Note: the PDK is modified. The flow below ran on ASAP7 with modified .lib files, in which the cells' delays, pin capacitances and power were randomly rescaled. The results are therefore not those of the original ASAP7. The other PDK files (.lef, .gds, wire RC) are unchanged.

--- src/rtl/skinny_inv_sbox8_isw1_pini_ctrl.sv ---
// First-order ISW/PINI masked inverse SKINNY-128 8-bit S-box with capture registers,
// a latency counter and valid/ready handshakes. One evaluation in flight at a time.
module skinny_inv_sbox8_isw1_pini_ctrl #(
    parameter int LAT       = 8,
    parameter bit CLEAR_OUT = 1'b1
) (
    input  logic        clk,
    input  logic        rst,
    input  logic        in_valid,
    output logic        in_ready,
    input  logic [7:0]  si1,
    input  logic [7:0]  si0,
    input  logic [15:0] r,
    output logic        out_valid,
    input  logic        out_ready,
    output logic [7:0]  bo1,
    output logic [7:0]  bo0
);

    if (LAT != 8) begin : g_lat_unsupported
        $error("skinny_inv_sbox8_isw1_pini_ctrl: LAT must be 8 (4 gadget levels x 2 stages)");
    end

    localparam int                CNT_W    = $clog2(LAT);
    localparam logic [CNT_W-1:0]  CNT_LAST = CNT_W'(LAT - 1);

    typedef enum logic [1:0] {IDLE, BUSY, DONE} state_t;

    state_t             state_q, state_d;
    logic [CNT_W-1:0]   cnt_q, cnt_d;
    logic               out_valid_q, out_valid_d;
    logic [7:0]         bo0_q, bo0_d, bo1_q, bo1_d;
    logic               capture, busy;

    logic [7:0]         o0_q, o1_q;
    logic [15:0]        r_q;
    // Bit k of each vector belongs to gadget k.
    logic [7:0]         p00_q, p01_q, p10_q, p11_q;
    logic [7:0]         p00_d, p01_d, p10_d, p11_d;
    logic [6:0]         f0_q, f1_q, f0_d, f1_d;
    logic [7:0]         gx0, gx1, gy0, gy1, gz0, gz1;
    logic [7:0]         res0, res1;

    // Returns {p11, p10, p01, p00} of the first gadget stage.
    function automatic logic [3:0] stage1(input logic x0, input logic x1,
                                          input logic y0, input logic y1,
                                          input logic z0, input logic z1,
                                          input logic m0, input logic m1);
        logic xp0, xp1, yp0, yp1;
        xp0 = ~x0;
        xp1 = x1;
        yp0 = ~y0 ^ m0;
        yp1 = y1 ^ m0;
        return {(xp1 & yp1) ^ z1, (xp1 & yp0) ^ m1, (xp0 & yp1) ^ m1, (xp0 & yp0) ^ z0};
    endfunction

    // Later levels take b shares from stage-2 registers: f[0]=b2 f[1]=b3 f[2]=b7 f[3]=b5 f[4]=b1 f[5]=b0 f[6]=b6.
    assign gx0 = {f0_q[2], f0_q[0], f0_q[1], o0_q[5], o0_q[6], o0_q[2], o0_q[7], o0_q[3]};
    assign gx1 = {f1_q[2], f1_q[0], f1_q[1], o1_q[5], o1_q[6], o1_q[2], o1_q[7], o1_q[3]};
    assign gy0 = {f0_q[6], f0_q[4], f0_q[0], f0_q[1], o0_q[5], o0_q[7], o0_q[6], o0_q[1]};
    assign gy1 = {f1_q[6], f1_q[4], f1_q[0], f1_q[1], o1_q[5], o1_q[7], o1_q[6], o1_q[1]};
    assign gz0 = {o0_q[6], o0_q[2], o0_q[5], o0_q[3], o0_q[7], o0_q[1], o0_q[4], o0_q[0]};
    assign gz1 = {o1_q[6], o1_q[2], o1_q[5], o1_q[3], o1_q[7], o1_q[1], o1_q[4], o1_q[0]};

    always_comb begin
        p00_d = '0;
        p01_d = '0;
        p10_d = '0;
        p11_d = '0;
        for (int k = 0; k < 8; k++) begin
            {p11_d[k], p10_d[k], p01_d[k], p00_d[k]} =
                stage1(gx0[k], gx1[k], gy0[k], gy1[k], gz0[k], gz1[k], r_q[2*k], r_q[2*k+1]);
        end
    end

    assign f0_d = p00_q[6:0] ^ p01_q[6:0];
    assign f1_d = p10_q[6:0] ^ p11_q[6:0];

    // The last gadget's second stage is the output register itself.
    assign res0 = {f0_q[2], f0_q[6], f0_q[3], p00_q[7] ^ p01_q[7], f0_q[1], f0_q[0], f0_q[4], f0_q[5]};
    assign res1 = {f1_q[2], f1_q[6], f1_q[3], p10_q[7] ^ p11_q[7], f1_q[1], f1_q[0], f1_q[4], f1_q[5]};

    always_ff @(posedge clk) begin
        if (rst) begin
            state_q <= IDLE;
            cnt_q   <= '0;
        end else begin
            state_q <= state_d;
            cnt_q   <= cnt_d;
        end
    end

    always_comb begin
        state_d     = state_q;
        cnt_d       = cnt_q;
        out_valid_d = out_valid_q;
        bo0_d       = bo0_q;
        bo1_d       = bo1_q;
        capture     = 1'b0;
        busy        = 1'b0;
        case (state_q)
            IDLE: begin
                if (in_valid) begin
                    capture = 1'b1;
                    cnt_d   = '0;
                    state_d = BUSY;
                end
            end
            BUSY: begin
                busy  = 1'b1;
                cnt_d = cnt_q + 1'b1;
                if (cnt_q == CNT_LAST) begin
                    out_valid_d = 1'b1;
                    bo0_d       = res0;
                    bo1_d       = res1;
                    state_d     = DONE;
                end
            end
            DONE: begin
                if (out_ready) begin
                    out_valid_d = 1'b0;
                    if (CLEAR_OUT) begin
                        bo0_d = '0;
                        bo1_d = '0;
                    end
                    state_d = IDLE;
                end
            end
            default: state_d = IDLE;
        endcase
    end

    always_ff @(posedge clk) begin
        if (rst) begin
            o0_q        <= '0;
            o1_q        <= '0;
            r_q         <= '0;
            p00_q       <= '0;
            p01_q       <= '0;
            p10_q       <= '0;
            p11_q       <= '0;
            f0_q        <= '0;
            f1_q        <= '0;
            out_valid_q <= 1'b0;
            bo0_q       <= '0;
            bo1_q       <= '0;
        end else begin
            if (capture) begin
                o0_q <= si0;
                o1_q <= si1;
                r_q  <= r;
            end
            if (busy) begin
                p00_q <= p00_d;
                p01_q <= p01_d;
                p10_q <= p10_d;
                p11_q <= p11_d;
                f0_q  <= f0_d;
                f1_q  <= f1_d;
            end
            out_valid_q <= out_valid_d;
            bo0_q       <= bo0_d;
            bo1_q       <= bo1_d;
        end
    end

    assign in_ready  = (state_q == IDLE);
    assign out_valid = out_valid_q;
    assign bo0       = bo0_q;
    assign bo1       = bo1_q;

endmodule

--- config.mk ---
export PLATFORM = asap7
export DESIGN_NAME = skinny_inv_sbox8_isw1_pini_ctrl
export DESIGN_NICKNAME = d
export VERILOG_FILES = /design/src/rtl/skinny_inv_sbox8_isw1_pini_ctrl.sv
export SDC_FILE = /design/constraint.sdc
export NUM_CORES = 1
export LEC_CHECK = 0
export BC_NLDM_LIB_FILES = /design/modified/asap7sc7p5t_AO_RVT_FF_nldm_211120.lib /design/modified/asap7sc7p5t_INVBUF_RVT_FF_nldm_220122.lib /design/modified/asap7sc7p5t_OA_RVT_FF_nldm_211120.lib /design/modified/asap7sc7p5t_SIMPLE_RVT_FF_nldm_211120.lib /design/modified/asap7sc7p5t_SEQ_RVT_FF_nldm_220123.lib
export BUFFER_PORTS_ARGS = -buffer_cell BUFx2_ASAP7_75t_R
export CELL_PAD_IN_SITES_DETAIL_PLACEMENT = 1
export CELL_PAD_IN_SITES_GLOBAL_PLACEMENT = 1
export CORE_ASPECT_RATIO = 0.7
export CORE_MARGIN = 2
export CORE_UTILIZATION = 25
export CORNER = BC
export CTS_CLUSTER_DIAMETER = 15
export CTS_CLUSTER_SIZE = 40
export DETAILED_ROUTE_END_ITERATION = 6
export GPL_ROUTABILITY_DRIVEN = 0
export MAX_ROUTING_LAYER = M5
export PLACE_DENSITY_LB_ADDON = 0.1
export SLEW_MARGIN = 20
export SYNTH_ARGS = -nofsm -noshare
export SYNTH_HDL_FRONTEND = slang
export SYNTH_SLANG_ARGS = --single-unit
--- constraint.sdc ---
# times in ps, capacitances in fF
create_clock -name clk -period 265 [get_ports clk]
set_input_delay 13.25 -clock clk [delete_from_list [all_inputs] [get_ports clk]]
set_output_delay 13.25 -clock clk [all_outputs]
set_load 2 [all_outputs]
--- asap7_excerpts/config.mk ---
# Some lines of asap7/config.mk
# The design's config.mk overrides what is set with ?=.
export DONT_USE_CELLS          = *x1p*_ASAP7* *xp*_ASAP7*
export DONT_USE_CELLS          += SDF* ICG*
export PLACE_DENSITY ?= 0.60
export MIN_ROUTING_LAYER       ?= M2
export MIN_CLK_ROUTING_LAYER   ?= M4
export MAX_ROUTING_LAYER       ?= M7
--- asap7_excerpts/tech.lef ---
# Some lines of asap7/lef/asap7_tech_1x_201209.lef
LAYER M2
  TYPE ROUTING ;
  DIRECTION HORIZONTAL ;
  WIDTH 0.018 ;
  PITCH 0.045 0.036 ;
END M2
LAYER M3
  TYPE ROUTING ;
  DIRECTION VERTICAL ;
  PITCH 0.036 ;
  WIDTH 0.018 ;
END M3
LAYER M4
  TYPE ROUTING ;
  DIRECTION HORIZONTAL ;
  PITCH 0.048 ;
  WIDTH 0.024 ;
END M4
LAYER M5
  TYPE ROUTING ;
  DIRECTION VERTICAL ;
  PITCH 0.048 ;
  WIDTH 0.024 ;
END M5
LAYER M6
  TYPE ROUTING ;
  DIRECTION HORIZONTAL ;
  PITCH 0.064 ;
  WIDTH 0.032 ;
END M6
LAYER M7
  TYPE ROUTING ;
  DIRECTION VERTICAL ;
  PITCH 0.064 ;
  WIDTH 0.032 ;
  TYPE ROUTING ;
  DIRECTION VERTICAL ;
END M7
# Some lines of asap7/lef/asap7sc7p5t_28_R_1x_220121a.lef
SITE asap7sc7p5t
  CLASS CORE ;
  SIZE 0.054 BY 0.270 ;
END asap7sc7p5t
--- asap7_excerpts/setRC.tcl ---
# Some lines of asap7/setRC.tcl
# Resistance in kohm and capacitance in fF, per um of wire. Final timing uses extracted values instead.
set_layer_rc -layer M2 -resistance 4.62311E-02 -capacitance 1.84542E-01
set_layer_rc -layer M3 -resistance 3.63251E-02 -capacitance 1.53955E-01
set_layer_rc -layer M4 -resistance 2.03083E-02 -capacitance 1.89434E-01
set_layer_rc -layer M5 -resistance 1.93005E-02 -capacitance 1.71593E-01
set_layer_rc -layer M6 -resistance 1.18619E-02 -capacitance 1.76146E-01
set_layer_rc -layer M7 -resistance 1.25311E-02 -capacitance 1.47030E-01
set_wire_rc -signal -resistance 3.23151E-02 -capacitance 1.73323E-01
set_wire_rc -clock -resistance 5.13971E-02 -capacitance 1.44549E-01
--- asap7_excerpts/modified/cells.lib ---
/* Modified .lib (not the original ASAP7 values) */
/* An excerpt, not the whole library; the values are the modified ones that the flow read. It holds,
   for a selection of cell families, the type with the most total area after synthesis (run 1). It
   also covers part of the worst setup path after synthesis (run 1). Some of that path's arcs have
   their delay table, with only the index points near the path's slews and loads. The other tables
   are samples, cut to their first index points. All files have the units and conditions of the
   first. Other cells, attributes and tables are omitted. */
/* /design/modified/asap7sc7p5t_AO_RVT_FF_nldm_211120.lib (modified) */
library (asap7sc7p5t_AO_RVT_FF_nldm_211120) {
  delay_model : table_lookup;
  capacitive_load_unit (1,ff);
  leakage_power_unit : "1pW";
  time_unit : "1ps";
  voltage_unit : "1V";
  input_threshold_pct_fall : 50;
  input_threshold_pct_rise : 50;
  nom_voltage : 0.77;
  output_threshold_pct_fall : 50;
  output_threshold_pct_rise : 50;
  slew_lower_threshold_pct_fall : 10;
  slew_lower_threshold_pct_rise : 10;
  slew_upper_threshold_pct_fall : 90;
  slew_upper_threshold_pct_rise : 90;
  lu_table_template (delay_template_7x7_x1) {
    variable_1 : input_net_transition;
    variable_2 : total_output_net_capacitance;
  }
  power_lut_template (power_template_7x7_x1) {
    variable_1 : input_transition_time;
    variable_2 : total_output_net_capacitance;
  }
  cell (AOI21x1_ASAP7_75t_R) {
    area : 0.11664;
    leakage_power () {
      value : 79.9847;
    }
    pin (Y) {
      direction : output;
      function : "(!A1 * !B) + (!A2 * !B)";
      max_capacitance : 23.04;
      timing () {
        related_pin : "A2";
        timing_sense : negative_unate;
        timing_type : combinational;
        cell_rise (delay_template_7x7_x1) {
          index_1 ("10, 20");
          index_2 ("0.36, 0.72, 1.44");
          values ( \
            "5.82416, 6.5816, 7.9971", \
            "7.0462, 7.93838, 9.57382" \
          );
        }
      }
      internal_power () {
        related_pin : "B";
        when : "(!A1 * !A2)";
        rise_power (power_template_7x7_x1) {
          index_1 ("5, 10, 20");
          index_2 ("0.36, 0.72");
          values ( \
            "0.253344, 0.257074", \
            "0.249081, 0.25115", \
            "0.252392, 0.253132" \
          );
        }
      }
    }
    pin (A1) {
      direction : input;
      capacitance : 1.53734;
    }
    pin (A2) {
      direction : input;
      capacitance : 1.35131;
    }
    pin (B) {
      direction : input;
      capacitance : 1.53961;
    }
  }
}
/* /design/modified/asap7sc7p5t_INVBUF_RVT_FF_nldm_220122.lib (modified) */
library (asap7sc7p5t_INVBUF_RVT_FF_nldm_211120) {
  lu_table_template (delay_template_7x7_x1) {
    variable_1 : input_net_transition;
    variable_2 : total_output_net_capacitance;
  }
  cell (BUFx2_ASAP7_75t_R) {
    area : 0.0729;
    leakage_power () {
      value : 153.082;
    }
    pin (Y) {
      direction : output;
      function : "A";
      max_capacitance : 92.16;
    }
    pin (A) {
      direction : input;
      capacitance : 0.669369;
    }
  }
  cell (BUFx6f_ASAP7_75t_R) {
    area : 0.1458;
    pin (Y) {
      direction : output;
      function : "A";
      max_capacitance : 184.32;
      timing () {
        related_pin : "A";
        timing_sense : positive_unate;
        timing_type : combinational;
        cell_fall (delay_template_7x7_x1) {
          index_1 ("5, 10");
          index_2 ("2.88, 5.76, 11.52, 23.04");
          values ( \
            "11.3122, 12.8942, 15.5527, 20.2687", \
            "12.9641, 14.5346, 17.2127, 21.9192" \
          );
        }
      }
    }
    pin (A) {
      direction : input;
      capacitance : 1.54647;
    }
  }
  cell (INVx1_ASAP7_75t_R) {
    area : 0.04374;
    leakage_power () {
      value : 28.3761;
    }
    pin (Y) {
      direction : output;
      function : "!A";
      max_capacitance : 46.08;
      timing () {
        related_pin : "A";
        timing_sense : negative_unate;
        timing_type : combinational;
        cell_rise (delay_template_7x7_x1) {
          index_1 ("5, 10, 20");
          index_2 ("0.72, 1.44");
          values ( \
            "3.91253, 5.40021", \
            "5.02593, 6.66703", \
            "6.60162, 8.7815" \
          );
        }
      }
    }
    pin (A) {
      direction : input;
      capacitance : 0.779436;
    }
  }
}
/* /design/modified/asap7sc7p5t_OA_RVT_FF_nldm_211120.lib (modified) */
library (asap7sc7p5t_OA_RVT_FF_nldm_211120) {
  lu_table_template (delay_template_7x7_x1) {
    variable_1 : input_net_transition;
    variable_2 : total_output_net_capacitance;
  }
  power_lut_template (power_template_7x7_x1) {
    variable_1 : input_transition_time;
    variable_2 : total_output_net_capacitance;
  }
  cell (OA211x2_ASAP7_75t_R) {
    area : 0.11664;
    leakage_power () {
      value : 94.4882;
    }
    pin (Y) {
      direction : output;
      function : "(A1 * B * C) + (A2 * B * C)";
      max_capacitance : 92.16;
      timing () {
        related_pin : "A1";
        timing_sense : positive_unate;
        timing_type : combinational;
        cell_rise (delay_template_7x7_x1) {
          index_1 ("5, 10");
          index_2 ("1.44, 2.88");
          values ( \
            "15.6808, 18.0172", \
            "16.8307, 19.0897" \
          );
        }
      }
      internal_power () {
        related_pin : "C";
        when : "(!A1 * A2 * B)";
        rise_power (power_template_7x7_x1) {
          index_1 ("5, 10, 20");
          index_2 ("1.44, 2.88, 5.76");
          values ( \
            "0.198334, 0.203519, 0.211499", \
            "0.196495, 0.201504, 0.209553", \
            "0.194212, 0.198444, 0.200912" \
          );
        }
      }
    }
    pin (A1) {
      direction : input;
      capacitance : 0.546578;
    }
    pin (A2) {
      direction : input;
      capacitance : 0.576123;
    }
    pin (B) {
      direction : input;
      capacitance : 0.441387;
    }
    pin (C) {
      direction : input;
      capacitance : 0.451734;
    }
  }
}
/* /design/modified/asap7sc7p5t_SIMPLE_RVT_FF_nldm_211120.lib (modified) */
library (asap7sc7p5t_SIMPLE_RVT_FF_nldm_250407) {
  lu_table_template (delay_template_7x7) {
    variable_1 : input_net_transition;
    variable_2 : total_output_net_capacitance;
  }
  cell (AND3x1_ASAP7_75t_R) {
    area : 0.08748;
    cell_leakage_power : 113.489;
    leakage_power () {
      value : 113.489;
    }
    pin (Y) {
      direction : output;
      function : "(A * B * C)";
      max_capacitance : 46.08;
    }
    pin (A) {
      direction : input;
      capacitance : 0.666388;
    }
    pin (B) {
      direction : input;
      capacitance : 0.624696;
    }
    pin (C) {
      direction : input;
      capacitance : 0.658325;
    }
  }
  cell (AND4x2_ASAP7_75t_R) {
    area : 0.11664;
    pin (Y) {
      direction : output;
      function : "(A * B * C * D)";
      max_capacitance : 92.16;
      timing () {
        related_pin : "D";
        timing_sense : positive_unate;
        timing_type : combinational;
        cell_fall (delay_template_7x7) {
          index_1 ("10, 20");
          index_2 ("1.44, 2.88, 5.76");
          values ( \
            "17.2288, 19.6755, 23.8862", \
            "20.9283, 23.3576, 27.578" \
          );
        }
      }
    }
    pin (A) {
      direction : input;
      capacitance : 0.669985;
    }
    pin (B) {
      direction : input;
      capacitance : 0.625915;
    }
    pin (C) {
      direction : input;
      capacitance : 0.623594;
    }
    pin (D) {
      direction : input;
      capacitance : 0.64168;
    }
  }
  cell (NAND2x1_ASAP7_75t_R) {
    area : 0.08748;
    cell_leakage_power : 67.181;
    leakage_power () {
      value : 67.181;
    }
    pin (Y) {
      direction : output;
      function : "(!A) + (!B)";
      max_capacitance : 46.08;
      timing () {
        related_pin : "A";
        timing_sense : negative_unate;
        timing_type : combinational;
        cell_rise (delay_template_7x7) {
          index_1 ("5, 10, 20");
          index_2 ("0.72, 1.44");
          values ( \
            "8.22024, 10.3426", \
            "9.95762, 12.0927", \
            "13.032, 15.5724" \
          );
        }
      }
    }
    pin (A) {
      direction : input;
      capacitance : 1.33794;
    }
    pin (B) {
      direction : input;
      capacitance : 1.33988;
    }
  }
  cell (NOR2x1_ASAP7_75t_R) {
    area : 0.08748;
    cell_leakage_power : 40.8269;
    leakage_power () {
      value : 40.8269;
    }
    pin (Y) {
      direction : output;
      function : "(!A * !B)";
      max_capacitance : 46.08;
    }
    pin (A) {
      direction : input;
      capacitance : 1.35091;
    }
    pin (B) {
      direction : input;
      capacitance : 1.3692;
    }
  }
  cell (NOR2x2_ASAP7_75t_R) {
    area : 0.1458;
    pin (Y) {
      direction : output;
      function : "(!A * !B)";
      max_capacitance : 92.16;
      timing () {
        related_pin : "A";
        timing_sense : negative_unate;
        timing_type : combinational;
        cell_fall (delay_template_7x7) {
          index_1 ("20, 40, 80");
          index_2 ("1.44, 2.88");
          values ( \
            "12.3229, 14.973", \
            "15.8441, 19.3298", \
            "20.6271, 25.1295" \
          );
        }
      }
    }
    pin (A) {
      direction : input;
      capacitance : 2.6143;
    }
    pin (B) {
      direction : input;
      capacitance : 2.76096;
    }
  }
  cell (OR3x1_ASAP7_75t_R) {
    area : 0.08748;
    cell_leakage_power : 63.3418;
    leakage_power () {
      value : 63.3418;
    }
    pin (Y) {
      direction : output;
      function : "(A) + (B) + (C)";
      max_capacitance : 46.08;
      timing () {
        related_pin : "B";
        timing_sense : positive_unate;
        timing_type : combinational;
        cell_fall (delay_template_7x7) {
          index_1 ("5, 10, 20");
          index_2 ("0.72, 1.44, 2.88");
          values ( \
            "23.2524, 26.3555, 31.508", \
            "24.5325, 27.6274, 32.7737", \
            "27.1945, 30.2869, 35.4442" \
          );
        }
      }
    }
    pin (A) {
      direction : input;
      capacitance : 0.810582;
    }
    pin (B) {
      direction : input;
      capacitance : 0.760352;
    }
    pin (C) {
      direction : input;
      capacitance : 0.801372;
    }
  }
  cell (XNOR2x2_ASAP7_75t_R) {
    area : 0.16038;
    cell_leakage_power : 254.702;
    leakage_power () {
      value : 254.702;
    }
    pin (Y) {
      direction : output;
      function : "(A * B) + (!A * !B)";
      max_capacitance : 92.16;
      timing () {
        related_pin : "A";
        timing_sense : non_unate;
        timing_type : combinational;
        cell_rise (delay_template_7x7) {
          index_1 ("5, 10");
          index_2 ("1.44, 2.88");
          values ( \
            "17.0029, 18.8622", \
            "17.9504, 19.8141" \
          );
        }
      }
    }
    pin (A) {
      direction : input;
      capacitance : 1.3528;
    }
    pin (B) {
      direction : input;
      capacitance : 1.26792;
    }
  }
}
/* /design/modified/asap7sc7p5t_SEQ_RVT_FF_nldm_220123.lib (modified) */
library (asap7sc7p5t_SEQ_RVT_FF_nldm_220123) {
  lu_table_template (delay_template_7x7) {
    variable_1 : input_net_transition;
    variable_2 : total_output_net_capacitance;
  }
  power_lut_template (passive_power_template_7x1) {
    variable_1 : input_transition_time;
  }
  cell (DFFHQNx1_ASAP7_75t_R) {
    area : 0.2916;
    leakage_power () {
      value : 251.666;
    }
    pin (QN) {
      direction : output;
      function : "IQN";
      max_capacitance : 46.08;
      timing () {
        related_pin : "CLK";
        timing_sense : non_unate;
        timing_type : rising_edge;
        cell_rise (delay_template_7x7) {
          index_1 ("5, 10");
          index_2 ("2.88, 5.76");
          values ( \
            "34.4516, 41.8361", \
            "35.6985, 43.0995" \
          );
        }
      }
    }
    pin (CLK) {
      direction : input;
      capacitance : 0.568991;
      internal_power () {
        when : "(!D * !QN)";
        fall_power (passive_power_template_7x1) {
          index_1 ("5, 10");
          values ( \
            "0.722639, 0.716806" \
          );
        }
      }
    }
    pin (D) {
      direction : input;
      capacitance : 0.677272;
    }
    ff (IQN,IQNN) {
      clocked_on : "CLK";
      next_state : "!D";
    }
  }
}
(results with the modified .lib)
### After elaboration in Yosys (flattened, before gate mapping)

Index checks and enable logic that the tools add are counted.

* input port bits: 36
* bits in registers: 100
* logic and storage cells: 139
* output and inout bits: 18

* $add $sub $neg: 1
* equality and inequality tests: 6
* muxes and demuxes: 17
* reductions and logical operators: 6
* bitwise logic cells: 95

Operators with widths (number)
* $xor A1 B1 Y1: 50
* $and A1 B1 Y1: 32
* $pmux W8 S2: 2
* $mux W8: 3
* $xor A7 B7 Y7: 2
* $not A1 Y1: 11
* $mux W2: 3
* $ne A2 B2 Y1 const B: 3
* $pmux W2 S3: 1
* $pmux W3 S2: 1
* $reduce_and A3 Y1: 2
* $mux W1: 5
* $reduce_bool A2 Y1: 2
* $add A3 B1 Y3 const B: 1
* $eq A3 B3 Y1 const B: 1
* $mux W3: 1
* $eq A2 B1 Y1 const B: 1
* $eq A2 B2 Y1 const B: 1
* $logic_not A2 Y1: 1
* $pmux W1 S2: 1
* $reduce_and A2 Y1: 1

### Logic depth before layout (Yosys ltp)

Gate-level depths: netlist (run 1).

* word-level depth: 4
* depth in mapped cells: 6
* mapped depth without buffers: 4

### Worst setup path before layout (run 1)

OpenSTA, ideal clock, no wires.

* path kind: reg-to-reg
* start: register cnt_q[1]
* end: register bo0_q[5], in the netlist bo0[5]
* required time: 252.7 ps
* clock period less this slack: 152.2 ps
* setup slack: 112.8 ps
* cell stages (with the launch flop): 7
* arrival: 139.9 ps
* cells stage by stage: DFFHQNx1 > NOR2x2 > AND4x2 > BUFx6f > BUFx6f > OR3x1 > AOI21x1

* cells in the longest elaborated chain, start to end: 3

RTL lines
* start: declaration: line 30 `logic [CNT_W-1:0] cnt_q, cnt_d;`
* start signal: assignment: line 89 `cnt_q <= cnt_d;`
* $eq A3 B3 Y1: line 112 `if (cnt_q == CNT_LAST) begin`
* $ne A2 B2 Y1 (no source line)
* $reduce_and A3 Y1 (no source line)
* end signal: assignment: line 162 `bo0_q <= bo0_d;`
* end: declaration: line 32 `logic [7:0] bo0_q, bo0_d, bo1_q, bo1_d;`

Every way passes these cells.
A chain may end at the register's enable or synchronous reset.

### Final worst setup path (run 1)

* start: register state_q[1]
* end: register r_q[7]

* cells in the longest elaborated chain, start to end: 2

RTL lines
* start: declaration: line 29 `state_t state_q, state_d;`
* start signal: assignment: line 88 `state_q <= state_d;`
* $logic_not A2 Y1: line 101 `case (state_q)`
* $mux W1: line 101
* end signal: assignment: line 151 `r_q <= r;`
* end: declaration: line 36 `logic [15:0] r_q;`

Every way passes these cells.

### The excerpt's cells in the synthesized netlist (run 1)

Cells by type
* DFFHQNx1: number 100, area of all instances 29.160 µm²
* OA211x2: number 47, area of all instances 5.482 µm²
* AOI21x1: number 41, area of all instances 4.782 µm²
* OR3x1: number 49, area of all instances 4.287 µm²
* NOR2x1: number 43, area of all instances 3.762 µm²
* NAND2x1: number 35, area of all instances 3.062 µm²
* XNOR2x2: number 16, area of all instances 2.566 µm²
* INVx1: number 44, area of all instances 1.925 µm²
* AND3x1: number 20, area of all instances 1.750 µm²
* BUFx2: number 19, area of all instances 1.385 µm²
* BUFx6f: number 9, area of all instances 1.312 µm²
* NOR2x2: number 1, area of all instances 0.146 µm²
* AND4x2: number 1, area of all instances 0.117 µm²
* types not in the excerpt (13): number 114, area of all instances 12.860 µm²
* all cells: number 539, area of all instances 72.594 µm²

### Slew, load and delay along the worst setup path after synthesis (run 1)

OpenSTA, ideal clock, no wires.

* path kind: reg-to-reg
* launch clock arrival: 0.0 ps

Arcs
* DFFHQNx1: pins CLK->QN, transitions rise->rise, input slew 0.0 ps, fanout 4, load 5.48 fF, arc delay 39.9 ps
* NOR2x2: pins A->Y, transitions rise->fall, input slew 32.7 ps, fanout 3, load 2.06 fF, arc delay 15.9 ps
* AND4x2: pins D->Y, transitions fall->fall, input slew 17.3 ps, fanout 1, load 1.54 fF, arc delay 20.1 ps
* BUFx6f: pins A->Y, transitions fall->fall, input slew 8.1 ps, fanout 8, load 7.37 fF, arc delay 14.7 ps
* BUFx6f: pins A->Y, transitions fall->fall, input slew 9.4 ps, fanout 10, load 7.60 fF, arc delay 15.2 ps
* OR3x1: pins B->Y, transitions fall->fall, input slew 9.6 ps, fanout 1, load 1.35 fF, arc delay 27.1 ps
* AOI21x1: pins A2->Y, transitions fall->rise, input slew 14.2 ps, fanout 1, load 0.68 fF, arc delay 7.1 ps

* arrival: 139.9 ps
* required time: 252.7 ps
* setup slack: 112.8 ps

(results with the modified .lib)
==> impl_metrics.yaml, run 1 <==
outcome:
  status: "finished, final reports clean"
global_route:
  overflow: 0
  grt_use_total: 0.0674
  busiest_layer: "M2"
  m4_usage: 0.0160
  grt_max_degree: 35
  grt_pass1_vias: 5173
  grt_use_m2: 0.131
  m3_usage: 0.0904
  grt_pass1_wl_mm: 2.86
routing:
  postRouteAntennaNets: 0
  wl_per_cell_um: 2.42
  drt_iter0_drc: 115
  drt-total-wl_mm: 1.89
  route.vias.total: 5295
  routed_via_density: 6.76
  drtPass1Iterations: 4
  drc: 0
critical_path:
  setup.worst_path.start: "state_q[1]"
  critPathMaxFanout: 15
  cp-endpoint: "r_q[7]"
  timing.rr.start: "state_q[1]"
  worst_setup_path_end_kind: "flip-flop"
  criticalPathCategory: "reg -> reg"
  r2r-end: "r_q[7]"
  startpoint_type: "flip-flop"
  cp_data_arrival_time_ps: 265
  crit_required_ps: 315
  reg2regPathDepth: 6
  reg2reg_slack_ps: 49
synthesis:
  seq_area_frac_synth: 0.402
  post_synth.cell_area_avg_um2: 0.135
  ys_warn_count: 1
  syn_inst: 539
  synth_seq_cells: 100
  syn_area_um2: 72.6
  netlist-cell-type-count: 26
  synthesis.nets: 575
power:
  pwr_density_cell_nw_per_um2: 14400
  leakage_nw: 72.8
  power_frac_clock: 0.261
  p_int_uw: 840
  comb_power_share: 0.207
  p_sw_frac: 0.319
  p_sw_uw: 394
  pwr-share-seq: 0.532
  ir_worst_vdd_mv: 3.65
timing:
  fin_hold_ws_ps: 4.95
  grt_setup_unrepaired: "no"
  clock.fmax_ghz: 4.63
  fin_crit_ps: 216
  finalHoldViolCount: 0
  finalSetupTns_ps: 0
  timing.final.ws_setup_ps: 49.1
  finalCritPeriodShare: 0.815
  setup_viol: 0
  slew_violations: 0
  clock_skew_ps: 4.75
  slew_headroom: 0.638
  worst_pin_slew_ps: 116
layout:
  layout_common_cells: "153 x BUFx2, 100 x DFFHQNx1, 49 x OR3x1"
  fill_cells: 1558
  final_area_um2: 85.8
  final_util: 0.301
  syn2layout_area_growth_pct: 18.1
  nets: 712
  final_layout_size_suffix_gt1_frac: 0.411
  final_common_cell: "BUFx2"
  diodes: 0
clocking:
  clock-root-buffer: "BUFx4"
  cts_tree: "built"
  clk_pin_slew_worst_paths_ps: 22
  numCtsBuffers: 9
  clockBufferDepth: 2
  cts.sinks: 100
  post-cts-setup-buffers: 0
  htreeDepth: 3
  clock_latency_ps: 52
place:
  place_area_um2: 77.1
  dp_hpwl_mm: 1.38
  pre_cts_slack_ps: 53.4
  port_buffers: 53
floorplanning:
  rows: 52
  dieArea_um2: 445
  initial_core_util: 0.255
  pin_count: 54
  die_x_um: 24.4
  die_h_um: 18.3
  coreArea_um2: 285
min_path:
  hold_class: "in -> reg"
run:
  drv_cap: 0
kinds of logic after synthesis:
kind of cell,Yosys count,share of synthesized area
AOI/OAI and AO/OA,154,0.238
xor gates and xnor gates,32,0.0707
buffers and inverters,83,0.0781
DFF,100,0.402
and+or+nand+nor,170,0.211
worst min path at each step:
stage	start	to	slack, ps	cells after the start
after CTS	out_ready	state_q[1]	0.7	5
final	out_ready	state_q[1]	5	5
after floorplan	si0[0]	o0_q[0]	22	1
after global routing	out_ready	state_q[1]	2	5
after detailed placement	si1[1]	o1_q[1]	33	2
after global placement	si1[1]	o1_q[1]	33	2
sequential cells by signal, indices dropped and copies added, names as in the netlist:
name	flops
o0_q	8
bo0	8
p11_q	8
cnt_q	3
out_valid	1
r_q	16
bo1	8
f1_q	7
f0_q	7
p00_q	8
state_q	2
p01_q	8
p10_q	8
o1_q	8
metrics by stage:
step / cells / total power, mW
after CTS: 783 / 1.24
after detailed placement: 671 / 0.901
final: 783 / 1.23
after global routing: 783 / 1.27
after global placement: 671 / 0.901
after floorplan: 539 / 0.865
timing repair:
| item | CTS | global route |
|---|---|---|
| gates resized for setup | 0 | 0 |
| hold endpoints to repair | 39 | 0 |
| hold buffers | 98 | 0 |
power groups by stage:
stage,Clock (mW),Sequential (mW),Combinational [mW]
finish,0.322,0.656,0.256
global route,0.346,0.659,0.270
CTS,0.331,0.656,0.257
detailed placement,0,0.678,0.223
global placement,0,0.678,0.223
floorplan,0,0.667,0.198
layout make-up:
type	instances	area, um2	area share
clock buffers	13	1.47	0.0172
well taps	104	3.03	0.0354
flip-flops and latches	100	29.2	0.340
repair buffers	164	12.3	0.143
clock inverters	1	0.0875	0.00102
inverters	45	1.98	0.0231
multi-input cells	356	37.8	0.440
worst max-delay path, cell delays in order (launching register included):
cell,delay (ps)
DFFHQNx1,57
AND2x4,40
NAND2x2,35
BUFx3,29
NAND2x1,8
OA211x2,21
BUFx2,13
per-layer routing:
metal | up-vias | wire length, um
M7 | - | 0
M6 | 0 | 0
M5 | 0 | 70
M4 | 46 | 80
M3 | 153 | 814
M2 | 2965 | 926
M1 | 2131 | -
cell usage after synthesis:
cell type / instances / area (um2)
OA211x2: 47 / 5.48
DFFHQNx1: 100 / 29.2
OR3x1: 49 / 4.29
NAND2x1: 35 / 3.06
OR4x1: 8 / 0.816
BUFx6f: 9 / 1.31
XNOR2x2: 16 / 2.57
BUFx2: 19 / 1.39
BUFx4f: 4 / 0.467
INVx2: 1 / 0.0583
NOR2x1: 43 / 3.76
BUFx3: 6 / 0.525
OA21x2: 7 / 0.714
AND2x4: 2 / 0.292
XOR2x2: 16 / 2.57
AND4x2: 1 / 0.117
NOR2x2: 1 / 0.146
AO221x1: 16 / 2.33
NAND2x2: 2 / 0.292
OAI21x1: 8 / 0.933
AND3x1: 20 / 1.75
AND2x2: 8 / 0.700
AND4x1: 1 / 0.102
AO21x1: 35 / 3.06
INVx1: 44 / 1.92
AOI21x1: 41 / 4.78
(Power assumes the default switching activity.)
==> run 2: changes to the inputs <==
==> constraint.sdc (replaced) <==
# times in ps, capacitances in fF
create_clock -name clk -period 185 [get_ports clk]
set_input_delay 9.25 -clock clk [delete_from_list [all_inputs] [get_ports clk]]
set_output_delay 9.25 -clock clk [all_outputs]
set_load 2 [all_outputs]
(results with the modified .lib)
==> impl_metrics.yaml, run 2 (synthesis gave the netlist of run 1 again) <==
routing:
  routed_via_density: 6.82
  postRouteAntennaNets: 0
  drtPass1Iterations: 4
  wl_m4_um: 93
  route.vias.total: 5406
  m3WireLength_um: 820
  drt-total-wl_mm: 1.90
  drt-m2-wl_um: 928
  drc: 0
  drt_iter0_drc: 219
  wl_per_cell_um: 2.40
layout:
  final_layout_size_suffix_gt1_frac: 0.419
  nets: 721
  diodes: 0
  largest_reg_flops: 16
  fill_cells: 1576
  largest-register: "r_q"
  final_common_cell: "BUFx2"
  layout.cells.non_filler: 793
  final_util: 0.306
  layout_common_cells: "153 x BUFx2, 100 x DFFHQNx1, 49 x OR3x1"
  syn2layout_area_growth_pct: 20.2
global_route:
  grt_pass1_vias: 5230
  grt_use_total: 0.0680
  grt_pass1_wl_mm: 2.90
  grt_max_degree: 34
  overflow: 0
floorplanning:
  die_x_um: 24.4
  pin_count: 54
  initial_core_util: 0.255
  die_h_um: 18.3
  rows: 52
  dieArea_um2: 445
  coreArea_um2: 285
power:
  p_sw_frac: 0.314
  pwr-share-seq: 0.511
  comb_power_share: 0.202
  power_frac_clock: 0.287
  pwr_density_cell_nw_per_um2: 21000
  leakage_nw: 75.4
  p_int_mw: 1.26
  p_sw_uw: 574
  ir_worst_vdd_mv: 5.57
timing:
  slew_headroom: 0.663
  finalSetupTns_ps: 0
  finalCritPeriodShare: 0.925
  clock_skew_ps: 4.04
  fin_crit_ps: 171
  slew_violations: 0
  worst_pin_slew_ps: 108
  finalHoldViolCount: 0
  timing.final.ws_setup_ps: 13.9
  clock.fmax_ghz: 5.84
  grt_setup_unrepaired: "no"
  setup_viol: 0
critical_path:
  critPathMaxFanout: 33
  cp_slowest_cell: "DFFHQNx1"
  cp_data_arrival_time_ps: 212
  criticalPathCategory: "reg -> reg"
  critPathMaxStageDelay_ps: 47
  worst_setup_path_end_kind: "flip-flop"
  startpoint_type: "flip-flop"
  cp_cell_sequence: "BUFx3, NAND2x2, BUFx6f, OR3x1, AOI21x1"
  crit_required_ps: 225
clocking:
  clock_latency_ps: 51
  clock-root-buffer: "BUFx4"
  numCtsBuffers: 9
  cts_tree: "built"
  clockBufferDepth: 2
  htreeDepth: 3
  clk_pin_slew_worst_paths_ps: 23
  cts.sinks: 100
place:
  dp_hpwl_mm: 1.39
  port_buffers: 53
  pre_cts_slack_ps: 23.5
  place_inst: 678
run:
  drv_cap: 0
outcome:
  status: "finished, final reports clean"
min_path:
  hold_class: "in -> reg"
==> run 2: final timing paths <==
check | depth (start not counted) | slack, ps | to | startpoint
worst min register to register | 2 | 39 | p11_q[6] | p11_q[6]
worst max-delay path | 5 | 14 | p00_q[0] | state_q[1]
worst max register to register | 5 | 14 | p00_q[0] | state_q[1]
worst min-delay path | 5 | 10 | o1_q[6] | si1[6]
==> run 2: metrics by stage <==
step	area, um2	hold WS [ps]	total power [mW]
final	87.2	9.78	1.83
after global routing	87.2	5.86	1.89
after CTS	87.1	5.99	1.85
after detailed placement	78.0	29.2	1.30
after global placement	78.0	29.0	1.30
after floorplan	72.6	18.2	1.24
==> run 2: power groups by stage <==
stage	clock network [mW]	logic, mW	registers (mW)
after global placement	0	0.327	0.968
after floorplan	0	0.283	0.956
after global routing	0.560	0.390	0.941
final	0.525	0.369	0.935
after CTS	0.540	0.371	0.936
after detailed placement	0	0.328	0.968
==> run 2: routing by layer <==
metal / part of all wire / track usage
M4: 0.049 / 0.0168
M2: 0.49 / 0.133
M7: 0 / -
M6: 0 / -
M5: 0.031 / 0.0160
M3: 0.43 / 0.0910
==> run 2: area by class of cell <==
class | count | area, um2 | share of cell area
Tap cell | 104 | 3.03 | 0.0348
Sequential cell | 100 | 29.2 | 0.334
Clock inverter | 2 | 0.160 | 0.00184
Clock buffer | 13 | 1.79 | 0.0206
Inverter | 45 | 1.98 | 0.0227
Multi-Input combinational cell | 356 | 37.8 | 0.433
Timing Repair Buffer | 173 | 13.3 | 0.153
==> run 2: timing repair <==
action	CTS	global route
setup buffers	0	1
hold buffers	100	0
hold endpoints to repair	41	0
gates resized for setup	0	1
setup endpoints to repair	1	4
pin swaps	0	1
==> run 2: critical path: cells and delay by family, from the launching register on <==
| kind | cells | cell delay (ps) |
|---|---|---|
| AO/OA/AOI/OAI | 1 | 8 |
| buffers and inverters | 2 | 49 |
| flip-flops | 1 | 47 |
| AND/OR/NAND/NOR | 2 | 47 |
